[config.mk]
export PLATFORM = asap7
export DESIGN_NAME = decoder
export DESIGN_NICKNAME = d
export VERILOG_FILES = /design/src/rtl/decoder.sv
export SDC_FILE = /design/constraint.sdc
export NUM_CORES = 1
export LEC_CHECK = 0
export BUFFER_PORTS_ARGS = -buffer_cell BUFx2_ASAP7_75t_R
export CAP_MARGIN = 30
export CELL_PAD_IN_SITES_DETAIL_PLACEMENT = 0
export CELL_PAD_IN_SITES_GLOBAL_PLACEMENT = 1
export CORE_ASPECT_RATIO = 1.25
export CORE_MARGIN = 1.5
export CORE_UTILIZATION = 38
export CORNER = TC
export CTS_BUF_LIST = BUFx8_ASAP7_75t_R
export DETAILED_ROUTE_END_ITERATION = 12
export GPL_TIMING_DRIVEN = 0
export PLACE_DENSITY = 0.86
export SYNTH_ARGS = -nofsm -noshare
export SYNTH_HDL_FRONTEND = slang
export SYNTH_SLANG_ARGS = --single-unit
[constraint.sdc]
# times in ps, capacitances in fF
create_clock -name clk -period 370 [get_ports clk]
set_input_delay 18.5 -clock clk [delete_from_list [all_inputs] [get_ports clk]]
set_output_delay 18.5 -clock clk [all_outputs]
set_load 1 [all_outputs]
[src/rtl/decoder.sv]
// MIPS-subset instruction decoder: one-hot instruction flags, main control and
// hazard timing from op/func, plus an enable-gated registered control bundle.
module decoder #(
    parameter logic [1:0] T_ALU = 2'd1,
    parameter logic [1:0] T_DM  = 2'd2,
    parameter logic [1:0] T_PC  = 2'd0
) (
    input  logic        clk,
    input  logic        reset,
    input  logic        en,
    input  logic [5:0]  op,
    input  logic [5:0]  func,
    output logic        addu,
    output logic        subu,
    output logic        ori,
    output logic        lui,
    output logic        lw,
    output logic        sw,
    output logic        beq,
    output logic        j,
    output logic        jal,
    output logic        jr,
    output logic        illegal,
    output logic        RegWr,
    output logic        MemWr,
    output logic [2:0]  ALUctr,
    output logic        ALUBE_sel,
    output logic        ExtOp,
    output logic [1:0]  RFWDW_sel,
    output logic [1:0]  A3_sel,
    output logic [1:0]  NPC_sel,
    output logic [1:0]  Tnew,
    output logic [1:0]  Tuse_rs,
    output logic [1:0]  Tuse_rt,
    output logic [19:0] ctrl_q
);

    localparam logic [5:0] OP_RTYPE = 6'b000000;
    localparam logic [5:0] OP_ORI   = 6'b001101;
    localparam logic [5:0] OP_LUI   = 6'b001111;
    localparam logic [5:0] OP_LW    = 6'b100011;
    localparam logic [5:0] OP_SW    = 6'b101011;
    localparam logic [5:0] OP_BEQ   = 6'b000100;
    localparam logic [5:0] OP_J     = 6'b000010;
    localparam logic [5:0] OP_JAL   = 6'b000011;

    localparam logic [5:0] FN_NOP   = 6'b000000;
    localparam logic [5:0] FN_ADDU  = 6'b100001;
    localparam logic [5:0] FN_SUBU  = 6'b100011;
    localparam logic [5:0] FN_JR    = 6'b001000;

    localparam logic [1:0] TUSE_NONE = 2'd3;

    logic [19:0] ctrl_d;

    // NOTE: every output of a combinational block gets a default first, so no
    // path through the case leaves it unassigned and no latch is inferred.
    always_comb begin
        addu    = 1'b0;
        subu    = 1'b0;
        ori     = 1'b0;
        lui     = 1'b0;
        lw      = 1'b0;
        sw      = 1'b0;
        beq     = 1'b0;
        j       = 1'b0;
        jal     = 1'b0;
        jr      = 1'b0;
        illegal = 1'b0;
        case (op)
            OP_RTYPE: begin
                case (func)
                    FN_ADDU: addu    = 1'b1;
                    FN_SUBU: subu    = 1'b1;
                    FN_JR:   jr      = 1'b1;
                    FN_NOP:  ;
                    default: illegal = 1'b1;
                endcase
            end
            OP_ORI:  ori     = 1'b1;
            OP_LUI:  lui     = 1'b1;
            OP_LW:   lw      = 1'b1;
            OP_SW:   sw      = 1'b1;
            OP_BEQ:  beq     = 1'b1;
            OP_J:    j       = 1'b1;
            OP_JAL:  jal     = 1'b1;
            default: illegal = 1'b1;
        endcase
    end

    // Nop and illegal encodings fall through with every control at zero.
    always_comb begin
        RegWr     = 1'b0;
        MemWr     = 1'b0;
        ALUctr    = 3'd0;
        ALUBE_sel = 1'b0;
        ExtOp     = 1'b0;
        RFWDW_sel = 2'd0;
        A3_sel    = 2'd0;
        NPC_sel   = 2'd0;
        Tnew      = T_PC;
        Tuse_rs   = 2'd0;
        Tuse_rt   = 2'd0;
        if (addu || subu) begin
            RegWr   = 1'b1;
            A3_sel  = 2'd1;
            ALUctr  = subu ? 3'd1 : 3'd0;
            Tnew    = T_ALU;
            Tuse_rs = 2'd1;
            Tuse_rt = 2'd1;
        end
        if (ori || lui) begin
            RegWr     = 1'b1;
            ALUctr    = lui ? 3'd3 : 3'd2;
            ALUBE_sel = 1'b1;
            Tnew      = T_ALU;
            Tuse_rs   = lui ? TUSE_NONE : 2'd1;
            Tuse_rt   = TUSE_NONE;
        end
        if (lw) begin
            RegWr     = 1'b1;
            ALUBE_sel = 1'b1;
            ExtOp     = 1'b1;
            RFWDW_sel = 2'd1;
            Tnew      = T_DM;
            Tuse_rs   = 2'd1;
            Tuse_rt   = TUSE_NONE;
        end
        if (sw) begin
            MemWr     = 1'b1;
            ALUBE_sel = 1'b1;
            ExtOp     = 1'b1;
            Tuse_rs   = 2'd1;
            Tuse_rt   = 2'd2;
        end
        if (beq) begin
            NPC_sel = 2'd1;
            ExtOp   = 1'b1;
        end
        if (j || jal) begin
            NPC_sel = 2'd2;
            Tuse_rs = TUSE_NONE;
            Tuse_rt = TUSE_NONE;
        end
        if (jal) begin
            RegWr     = 1'b1;
            A3_sel    = 2'd2;
            RFWDW_sel = 2'd2;
        end
        if (jr) begin
            NPC_sel = 2'd3;
            Tuse_rt = TUSE_NONE;
        end
    end

    assign ctrl_d = {RegWr, MemWr, ALUctr, ALUBE_sel, ExtOp, RFWDW_sel,
                     A3_sel, NPC_sel, Tnew, illegal, Tuse_rs, Tuse_rt};

    // NOTE: sequential state uses non-blocking assignments so every register
    // samples pre-edge values regardless of process ordering.
    always_ff @(posedge clk) begin
        if (reset)
            ctrl_q <= 20'd0;
        else if (en)
            ctrl_q <= ctrl_d;
    end

endmodule

* Yosys cells after proc, flatten, opt, wreduce, memory -nomap -nowiden
Index checks and enable logic that the tools add are counted.
** Storage, ports and cells
- Output and inout port bits :: 50
- ROM bits :: 0
- Memories :: 0
- Register bits after elaboration :: 20
- Bits of input ports :: 15
- Bits in writable memories :: 0
- Bits in latches :: 0
- Logic and storage cells :: 67
** Cells by class
- Add/subtract/negate cells :: 0
- Muxes and demuxes :: 49
- Shifts and indexed selects :: 0
- Bitwise operators :: 0
- Equality and inequality tests :: 10
- Order comparisons :: 0
- $mul :: 0
- Div/mod/pow operators :: 0
- Reductions and logical operators :: 7
** Operators by type and width (count)
- 2-bit two-way mux :: 16
- 1-bit two-way mux :: 31
- 6-bit == test, second input constant :: 4
- 6-bit by 4-bit == test with 1-bit output, second input constant :: 3
- 6-bit by 2-bit == test with 1-bit output, second input constant :: 2
- 6-bit logical NOT :: 2
- 7-bit OR reduction :: 1
- 6-bit by 3-bit == test with 1-bit output, second input constant :: 1
- 4-bit OR reduction :: 1
- 1-bit logical OR :: 3
- 3-bit two-way mux :: 1
- 1-bit case mux with 2 select lines :: 1

* Logic depth before layout (Yosys ltp)
Gate-level depths: netlist of run 1.
- Word-level depth :: 10
- Depth in mapped cells :: 7
- Mapped depth without buffers :: 4

* Least setup slack after synthesis of run 1
OpenSTA, ideal clock, no wires.
- Path type :: input to register
- From :: input port op[5]
- To :: register ctrl_q[15]
- Buffers on the path :: 2
- Setup slack :: 153.6 ps
- Data arrival time :: 197.9 ps
- Stages :: 6
- Data required time :: 351.5 ps
- Setup time :: 18.5 ps
- Path through :: BUFx6f -> OR5x1 -> NOR2x1 -> AO32x1 -> BUFx2 -> OA21x2
** Between the ends
- Word-level cells in the longest chain between the ends :: 5
- Elaborated cells between the ends (all ways) :: 13
- Those cells by class :: eq/ne (2); mux (8); reduce/logical (3)
** RTL lines
- from (decl) :: RTL line 11 : input logic [5:0] op,
- 6-bit logical NOT :: RTL line 70 : case (op)
- 1-bit two-way mux :: RTL line 70
- 1-bit two-way mux or 1-bit logical OR (tied branches) :: RTL line 107, 104
- 1-bit two-way mux :: RTL line 104 : if (addu || subu) begin
- 3-bit two-way mux * :: RTL line 112 : if (ori || lui) begin
- via ALUctr[0] :: RTL line 26 : output logic [2:0] ALUctr,
- to (signal assigned) :: RTL line 165 : ctrl_q <= ctrl_d;
- to (decl) :: RTL line 35 : output logic [19:0] ctrl_q
Mark *: on every way through the listed nets, which the timed path passes. The rest lies on a longest branch.
A chain may end at the register's enable or synchronous reset.

* Worst setup path in the final report of run 1
- From :: input port op[4]
- To :: output port Tuse_rt[0]
** Between the ends
- Word-level cells in the longest chain between the ends :: 9
- Elaborated cells between the ends (all ways) :: 25
- Those cells by class :: eq/ne (6); mux (15); reduce/logical (4)
** RTL lines
- 6-bit logical NOT :: RTL line 70
- 1-bit two-way mux :: RTL line 70
- 1-bit logical OR :: RTL line 104
- 1-bit two-way mux :: RTL line 104
- 2-bit two-way mux :: RTL line 112
- 2-bit two-way mux :: RTL line 120 : if (lw) begin
- 2-bit two-way mux :: RTL line 129 : if (sw) begin
- 2-bit two-way mux :: RTL line 140 : if (j || jal) begin
- 2-bit two-way mux * :: RTL line 150 : if (jr) begin
- to (decl) :: RTL line 34 : output logic [1:0] Tuse_rt,
Mark *: on every way between the ends. The rest lies on a longest branch, timed or not.

==> metrics.cfg, run 1 <==
[run_status]
status = finished clean

[setup_path]
crit_path_end_kind = output port
crit_fanout = 5
cp-start-kind = input pin
cp.arrival_ps = 234
crit_required_ps = 352
ff2ff_path_depth = 3
critical_path_class = in2out

[synth]
syn_area_sq_um = 16.4
synth_top_area_cell = DFFHQNx1
synthDistinctLibCells = 27
synthCells = 144
synth.area.top_cells = DFFHQNx1, OA21x2, INVx1
synth.avg_cell_area_sq_um = 0.114
synth_top_area_share_pct = 30.1
yosys_warnings = 1
ys_seq_area_share_pct = 30.1
synth_seq_cells = 17

[power]
power-per-cell-area_mw_per_mm2 = 5950
ir_worst_vdd_uv = 3940
p_leak_nw = 21.8
power.total_mw = 0.136

[timing]
worst_pin_slew_ps = 79.1
maxSlewHeadroom_pct = 75.3
drv_slew = 0
hold_viol_final = 0
setup_viol = 0
finClkSkew_ps = 0
setup_tns_ps = 0
timing.fmax_mhz = 3970
rsz0062_at_grt = false
post-route-period-util_pct = 68.1
fin_crit_ps = 252

[detailed_routing]
drtIter0Drc = 13
wirelength_um = 426
dr.pass1.iters = 2
vias_per_cell = 5.70
postRouteAntennaNets = 0
drc = 0
wire_per_inst_um = 1.64
num_vias = 1477

[grt]
grt_pass1_wl_um = 684
grt.total_usage_pct = 5.74
grt_max_degree = 11
grt.overflow.total = 0
grt_pass1_vias = 1438

[cells_and_area]
drive_above_1_share_pct = 54.1
insertedDiodeCount = 0
area_delta_synth_final_pct = 38.7
top_regs = ctrl_q (17)
largest-register = ctrl_q
instances_no_fill = 259
nNetsFinal = 223
largest_reg_flops = 17
n_fill_cell = 256

[die]
dieArea_sq_um = 92.0
die-height_um = 10.4
dieWidth_um = 8.88
pin_count = 65
rows = 26
core_sq_um = 40.9
start_util_pct = 40.2

[hold_path]
hold_class = in2reg
whs_path_depth = 3

[placement]
io_buffers = 57
placedCellCount = 254
place_hpwl_um = 370
routabilityCongestion = 0.496

[job]
maxCapViolCount = 0

[clock_network]
htreeDepth = 1
cts_setup_buffers = 0
clk_pin_slew_ps = 14
cts_tree = done
clockBufferDepth = 2
numCtsBuffers = 3
clockRootBuffer = BUFx8
cts_sinks = 17
clkLatencyLatePin_ps = 44

-- cells in the mapped netlist, drive strengths merged --
master / instances
OR3: 8
AND2: 7
BUF: 20
AND4: 1
AO21: 4
NAND2: 6
AO31: 1
AO32: 1
NOR3: 2
OA31: 1
AND5: 3
OAI21: 1
INV: 28
OR5: 2
OR2: 2
DFFHQN: 17
OA211: 5
AND3: 5
AOI211: 4
TIELO: 1
AOI221: 3
NOR2: 4
OR4: 5
OA21: 13
-- critical path: stages --
cell and delay (ps):
BUFx2 21, OR5x1 65, OR4x1 58, AND2x2 33
NAND2x1 14, BUFx2 22
-- power breakdown --
part           internal [mW]  switching (mW)
logic                 0.0150          0.0150
registers             0.0577         0.00133
clock network         0.0282          0.0185
-- logic make-up after synthesis --
| kind of cell | count (synthesis) | share of synthesized area [%] |
|---|---|---|
| buf+inv | 48 | 17.5 |
| simple gates | 45 | 26.2 |
| other cells | 1 | 0.266 |
| compound gates | 33 | 25.9 |
| flops | 17 | 30.1 |
-- routing by layer --
layer,up-vias,routed length [um],global-route usage [%],part of all wire (%)
M7,-,0,0,0
M6,0,0,0,0
M5,0,21,2.49,4.9
M4,39,34,2.16,8.0
M3,86,211,11.8,50
M2,752,158,11.4,37
M1,600,-,-,-
-- cell usage in the layout, fill, tap and decap left out --
cell type and n:
DFFHQNx1 17, AO32x1 1, OA211x2 5, AND5x1 3, NOR3x1 2, OR3x1 8
TIELOx1 2, BUFx2 74, INVx2 2, AOI211x1 4, AND4x1 1, OR4x1 5
OA21x2 13, INVx1 27, OAI21x1 1, BUFx8 3, AND2x2 7, AOI221x1 3
NAND2x1 6, AO21x1 4, BUFx6f 2, BUFx3 2, AO31x2 1, AND3x1 5
OR5x1 2, OR2x2 2, NOR2x1 4, OA31x2 1
-- through the flow --
step / utilization (%) / cell area [sq um] / setup WS, ps / hold slack [ps]
CTS: 55.7 / 22.8 / 118 / 13.8
detailed placement: 54.1 / 22.2 / 118 / 45.9
global placement: 54.1 / 22.2 / 121 / 45.7
global route: 55.7 / 22.8 / 111 / 15.5
finish: 55.7 / 22.8 / 118 / 14.1
floorplan: - / 16.5 / 154 / 43.2
-- worst paths after layout --
check,startpoint,to,slack (ps)
max reg2reg,ctrl_q[7],ctrl_q[7],255
min,reset,ctrl_q[12],14
max,op[4],Tuse_rt[0],118
min reg2reg,ctrl_q[19],ctrl_q[19],61
-- what timing repair did --
action | 4_1_cts | 5_1_grt
endpoints found under the hold margin | 3 | 0
gates resized for setup | 0 | 0
hold buffers | 1 | 0
-- area by class of cell --
class | instances | area (sq um) | area share (%)
clock inverter | 1 | 0.0583 | 0.256
inverter | 28 | 1.24 | 5.43
timing repair buffer | 58 | 4.23 | 18.5
tap | 52 | 1.52 | 6.65
tie | 2 | 0.0875 | 0.383
sequential | 17 | 4.96 | 21.7
buffer | 20 | 1.63 | 7.16
multi-input combinational | 78 | 8.57 | 37.6
clock buffer | 3 | 0.525 | 2.30
Note: power is estimated with default switching activity, not from simulation.
==> inputs of run 2 (changes only) <==
--- a/config.mk
+++ b/config.mk
@@ -11,12 +11,12 @@
 export CELL_PAD_IN_SITES_GLOBAL_PLACEMENT = 1
 export CORE_ASPECT_RATIO = 1.25
 export CORE_MARGIN = 1.5
-export CORE_UTILIZATION = 38
+export CORE_UTILIZATION = 31
 export CORNER = TC
 export CTS_BUF_LIST = BUFx8_ASAP7_75t_R
 export DETAILED_ROUTE_END_ITERATION = 12
 export GPL_TIMING_DRIVEN = 0
-export PLACE_DENSITY = 0.86
+export PLACE_DENSITY = 0.75
 export SYNTH_ARGS = -nofsm -noshare
 export SYNTH_HDL_FRONTEND = slang
 export SYNTH_SLANG_ARGS = --single-unit
==> constraint.sdc (replaced) <==
# times in ps, capacitances in fF
create_clock -name clk -period 210 [get_ports clk]
set_input_delay 10.5 -clock clk [delete_from_list [all_inputs] [get_ports clk]]
set_output_delay 10.5 -clock clk [all_outputs]
set_load 1 [all_outputs]
==> run 2 against run 1 <==
The run now ends with negative setup slack unresolved. Sequential share of layout area fell by 1.1 points. Critical path depth rose by 1. Register-to-register slack got worse by 160 ps. Via count fell by 1.1%. Total power rose by 79%. Routed wire length rose by 3.3%. Combinational power rose by 88%. Die area rose by 15%. Hold slack got worse by 7.3 ps. Largest power group unchanged.
==> metrics.cfg, run 2 (synthesized netlist as in run 1, its figures left out) <==
[run_status]
status = complete, but fails checks
violations = negative setup slack

[setup_path]
crit_required_ps = 200  ; -152 ps
worstReg2RegEnd = ctrl_q[7]
rrSetupSlack_ps = 95  ; -159 ps
crit_path_end_kind = output port
worstReg2RegStart = ctrl_q[7]
critical_path_class = in2out
cp-start-kind = input pin
cp.arrival_ps = 200  ; -34 ps
crit_fanout = 8  ; +3
ff2ff_path_depth = 3  ; unchanged

[placement]
io_buffers = 57  ; unchanged
placed_area_sq_um = 22.3  ; +0.79%
place_hpwl_um = 368  ; -0.73%
routabilityCongestion = 0.493  ; -0.52%

[power]
power.total_mw = 0.243  ; +79%
p_leak_nw = 24.1  ; +10%
power-per-cell-area_mw_per_mm2 = 10100  ; +70%
ir_worst_vdd_uv = 2700  ; -31%

[cells_and_area]
n_fill_cell = 301  ; +18%
final_util_pct = 47.4  ; -8.3 points
nNetsFinal = 228  ; +2.2%
largest-register = ctrl_q
top_regs = ctrl_q (17)
drive_above_1_share_pct = 55.7  ; +1.6 points
layout_common_cells = BUFx2, INVx1, DFFHQNx1
largest_reg_flops = 17  ; unchanged
design_area_sq_um = 24.1  ; +5.5%
final_common_cell = BUFx2
area_delta_synth_final_pct = 46.4
insertedDiodeCount = 0  ; unchanged

[timing]
timing.fmax_mhz = 4750
rsz0062_at_grt = true
finClkSkew_ps = 0  ; unchanged
maxSlewHeadroom_pct = 75.1  ; -0.18 points
setup_viol = 1  ; +1
post-route-period-util_pct = 100
hold_viol_final = 0  ; unchanged
worst_pin_slew_ps = 79.6  ; +0.569 ps
drv_slew = 0  ; unchanged
fin_crit_ps = 211
postLayoutSetupSlackWorst_ps = -0.581  ; -118 ps

[detailed_routing]
wire_per_inst_um = 1.63  ; -0.92%
vias_per_cell = 5.41  ; -5.1%
wirelength_um = 440  ; +3.3%
wl_m4_um = 31  ; -8.8%
drc = 0  ; unchanged
postRouteAntennaNets = 0  ; unchanged
drtIter0Drc = 21  ; +8
num_vias = 1461  ; -1.1%
route.m3.wl_um = 196  ; -7.1%
dr.pass1.iters = 2  ; unchanged
top_layer_used = M5
wl_m2_um = 183  ; +16%

[clock_network]
clockBufferDepth = 2  ; unchanged
htreeDepth = 1  ; unchanged
cts_sinks = 17  ; unchanged
clkLatencyLatePin_ps = 44  ; about the same
cts_tree = done
numCtsBuffers = 3  ; unchanged
clk_pin_slew_ps = 14  ; about the same
clockRootBuffer = BUFx8

[grt]
grt.total_usage_pct = 5.18  ; -0.56 points
grt.overflow.total = 0  ; unchanged
grt_pass1_wl_um = 693  ; +1.3%
grt_max_degree = 11  ; unchanged
grt_pass1_vias = 1382  ; -3.9%

[hold_path]
hold_class = in2reg
holdPathEnd = ctrl_q[14]
min_from = reset
whs_path_depth = 3  ; unchanged

[die]
dieArea_sq_um = 106  ; +15%
pin_count = 65  ; unchanged
start_util_pct = 32.4  ; -7.8 points
rows = 29  ; +12%
core_sq_um = 50.7  ; +24%
dieWidth_um = 9.51  ; +7.1%
die-height_um = 11.1  ; +7.6%

[job]
maxCapViolCount = 0  ; unchanged

-- run 2: cell types whose count changed in the layout (fill, tap and decap cells not counted), sizes merged --
cell / before / now
BUF: 81 / 86
-- run 2: critical path, cell delays in order --
cell and delay, ps:
BUFx12f 14, OR5x1 62, OR4x1 46, BUFx3 24
INVx2 9, OR3x1 15, BUFx3 17
-- run 2: per-layer routing --
metal | track usage, % | up-vias
M1 | - | 610
M6 | 0 | 0
M3 | 9.72 | 79
M7 | 0 | -
M2 | 11.5 | 739
M5 | 2.45 | 0
M4 | 1.64 | 33
-- run 2: repair_timing --
action,in CTS,in global routing
pin swaps,3,2
endpoints found under the hold margin,6,0
gates resized for setup,5,9
endpoints found under the setup margin,9,7
hold buffers,1,0
setup buffers,4,2
-- run 2: worst max-delay path by stage --
stage,to,depth (start not counted),start
after floorplan,ctrl_q[15],6,op[5]
after detailed placement,Tuse_rt[0],6,op[4]
after global placement,Tuse_rt[0],6,op[4]
final,Tuse_rt[1],7,op[5]
after global routing,Tuse_rt[1],7,op[5]
after CTS,sw,6,op[2]
-- run 2: area by class of cell --
cell class	instances	area (sq um)	share of cell area, %
Inverter	28	1.24	5.15
Multi-Input combinational cell	78	8.63	35.9
Clock inverter	1	0.0583	0.242
Sequential cell	17	4.96	20.6
Clock buffer	3	0.525	2.18
Buffer	19	1.90	7.87
Tie cell	2	0.0875	0.363
Tap cell	58	1.69	7.03
Timing Repair Buffer	64	4.99	20.7
-- run 2: where the power goes --
part | switching, mW | leakage (nW) | total [mW] | internal [mW]
sequential | 0.00231 | 3.83 | 0.104 | 0.102
clock | 0.0333 | 0.767 | 0.0831 | 0.0498
combinational | 0.0266 | 19.5 | 0.0564 | 0.0297
-- run 2: through the flow --
stage / hold WS [ps] / setup WS (ps) / setup TNS [ps] / cells
after floorplan: 33.8 / 1.56 / 0 / 145
after global placement: 38.9 / -27.9 / -254 / 260
after detailed placement: 39.1 / -28.6 / -262 / 260
after CTS: 6.77 / -5.60 / -15.4 / 269
after global routing: 7.92 / -5.21 / -10.3 / 270
final: 6.78 / -0.581 / -0.581 / 270
==> inputs of run 3 (changes only) <==
--- a/config.mk
+++ b/config.mk
@@ -16,7 +16,7 @@
 export CTS_BUF_LIST = BUFx8_ASAP7_75t_R
 export DETAILED_ROUTE_END_ITERATION = 12
 export GPL_TIMING_DRIVEN = 0
-export PLACE_DENSITY = 0.75
+export PLACE_DENSITY_LB_ADDON = 0.1
 export SYNTH_ARGS = -nofsm -noshare
 export SYNTH_HDL_FRONTEND = slang
 export SYNTH_SLANG_ARGS = --single-unit
==> run 3 against run 2 <==
The flow still finishes with violations (negative setup slack). Maximum frequency decreased by 2.9%. Total power up 2.2%. Clock power about the same. Critical path type unchanged. Critical endpoint unchanged.
==> metrics.cfg, run 3 (synthesized netlist as in run 1, its figures left out) <==
[run_status]
status = complete, but fails checks
violations = negative setup slack

[die]
pin_count = 65  ; unchanged
rows = 29  ; unchanged
core_sq_um = 50.7  ; unchanged
dieWidth_um = 9.51  ; unchanged
die-height_um = 11.1  ; unchanged
start_util_pct = 32.4  ; unchanged
dieArea_sq_um = 106  ; unchanged

[hold_path]
hold_class = in2reg
whs_path_depth = 3  ; unchanged

[timing]
drv_slew = 0  ; unchanged
maxSlewHeadroom_pct = 74.4  ; -0.73 points
post-route-period-util_pct = 103  ; +3.0 points
hold_viol_final = 0  ; unchanged
fin_crit_ps = 217  ; +6.39 ps
timing.fmax_mhz = 4610  ; -2.9%
finClkSkew_ps = 0  ; unchanged
setup_viol = 2  ; +1
worst_pin_slew_ps = 82.0  ; +2.35 ps
rsz0062_at_grt = true
postLayoutSetupSlackWorst_ps = -6.97  ; -6.39 ps

[cells_and_area]
layout_common_cells = BUFx2, INVx1, DFFHQNx1
register_area_sq_um = 4.96  ; unchanged
top_regs = ctrl_q (17)
n_fill_cell = 290  ; -3.7%
drive_above_1_share_pct = 59.3  ; +3.6 points
largest_reg_flops = 17  ; unchanged
final_common_cell = BUFx2
area_delta_synth_final_pct = 54.0
nNetsFinal = 232  ; +1.8%
final_util_pct = 49.9  ; +2.5 points
largest-register = ctrl_q
insertedDiodeCount = 0  ; unchanged
multi_input_area_sq_um = 9.27  ; +7.4%

[setup_path]
critPathTopFamily = simple AND/OR/NAND/NOR gates
ff2ff_path_depth = 3  ; unchanged
cp.depth = 7  ; unchanged
critical_path_class = in2out
cp-start-kind = input pin
crit_path_end_kind = output port
cp_slowest_stage_delay_ps = 63  ; about the same
slowest_stage = OR5x1
cp.arrival_ps = 206  ; +6 ps
crit_required_ps = 200  ; about the same
crit_fanout = 4  ; -4
worstPathCellList = BUFx12f, OR5x1, OR4x1, BUFx6f, INVx3, OR3x1, BUFx3
worst-path-buf-inv = 4  ; unchanged

[grt]
grt_pass1_vias = 1491  ; +7.9%
grt_max_degree = 11  ; unchanged
grt.overflow.total = 0  ; unchanged
grt_pass1_wl_um = 731  ; +5.5%
grt.total_usage_pct = 5.35  ; +0.17 points

[clock_network]
clockRootBuffer = BUFx8
clkLatencyLatePin_ps = 44  ; about the same
clk_pin_slew_ps = 14  ; about the same
clockBufferDepth = 2  ; unchanged
cts_sinks = 17  ; unchanged
htreeDepth = 1  ; unchanged
numCtsBuffers = 3  ; unchanged
cts_tree = done

[placement]
routabilityCongestion = 0.502  ; +1.8%
io_buffers = 57  ; unchanged
place_hpwl_um = 383  ; +4.1%
pre_cts_ws_ps = -25.9  ; +2.67 ps

[detailed_routing]
wirelength_um = 475  ; +8.0%
wire_per_inst_um = 1.73  ; +6.4%
drc = 0  ; unchanged
postRouteAntennaNets = 0  ; unchanged
dr.pass1.iters = 2  ; unchanged
num_vias = 1531  ; +4.8%
vias_per_cell = 5.59  ; +3.3%
drtIter0Drc = 7  ; -67%

[power]
switching_power_mw = 0.0643  ; +3.3%
power-per-cell-area_mw_per_mm2 = 9830  ; -2.8%
pwr-share-seq_pct = 41.8  ; -0.9 points
ir_worst_vdd_uv = 2450  ; -9.4%
p_leak_nw = 25.3  ; +5.1%
intPower_mw = 0.185  ; +1.8%
p_sw_share_pct = 25.8  ; +0.28 points
p_clk_share_pct = 33.4  ; -0.7 points
pwr-share-comb_pct = 24.8  ; +1.6 points

[job]
maxCapViolCount = 0  ; unchanged

run 3: changes by cell type in the layout (fill, tap and decap cells not counted), moves of 2 or more:
cell / change
AND5x2: +3
AND5x1: -3
INVx1: -2
BUFx3: +4
run 3: layout make-up:
cell class	instances	area share [%]
inverter	28	5.07
clock inverter	1	0.230
tap	58	6.68
multi-input combinational	78	36.6
sequential	17	19.6
buffer	18	6.97
tie	2	0.345
clock buffer	3	2.07
timing repair buffer	69	22.5
run 3: routing by layer:
layer  up-vias  wire length (um)  global-route usage, %
M7           -                 0                      0
M6           0                 0                      0
M5           0                24                   2.37
M4          30                35                   1.84
M3          92               222                   10.5
M2         791               192                   11.3
M1         618                 -                      -
run 3: through the flow:
step	cells	hold WS, ps	power, mW	area, sq um	setup TNS [ps]
floorplan	145	33.8	0.141	16.5	0
global placement	260	38.7	0.160	22.3	-210
detailed placement	260	39.1	0.160	22.3	-225
CTS	270	5.86	0.246	24.2	-22.2
global route	274	8.91	0.256	25.3	-24.8
finish	274	6.99	0.249	25.3	-10.8
run 3: worst paths after layout:
path / start / end / slack, ps
hold reg to reg: ctrl_q[8] / ctrl_q[8] / 61
setup reg to reg: ctrl_q[7] / ctrl_q[7] / 94
hold / removal: reset / ctrl_q[12] / 7
setup / recovery: op[5] / Tuse_rt[1] / -7
run 3: repair_timing:
item,CTS,global route
pin swaps,3,3
hold endpoints to repair,6,0
gates resized for setup,14,11
setup buffers,6,5
endpoints found under the setup margin,9,8
hold buffers,1,0
run 3: power by group through the flow:
stage	clock network, mW	logic (mW)	registers (mW)
3_5_place_dp	0	0.0532	0.107
5_1_grt	0.0862	0.0654	0.104
4_1_cts	0.0837	0.0581	0.104
6_report	0.0830	0.0618	0.104
3_3_place_gp	0	0.0529	0.107
2_1_floorplan	0	0.0350	0.107
run 3: tightest hold or removal path, cell delays in order:
cell and delay, ps:
BUFx2 13, BUFx2 25, AOI211x1 14
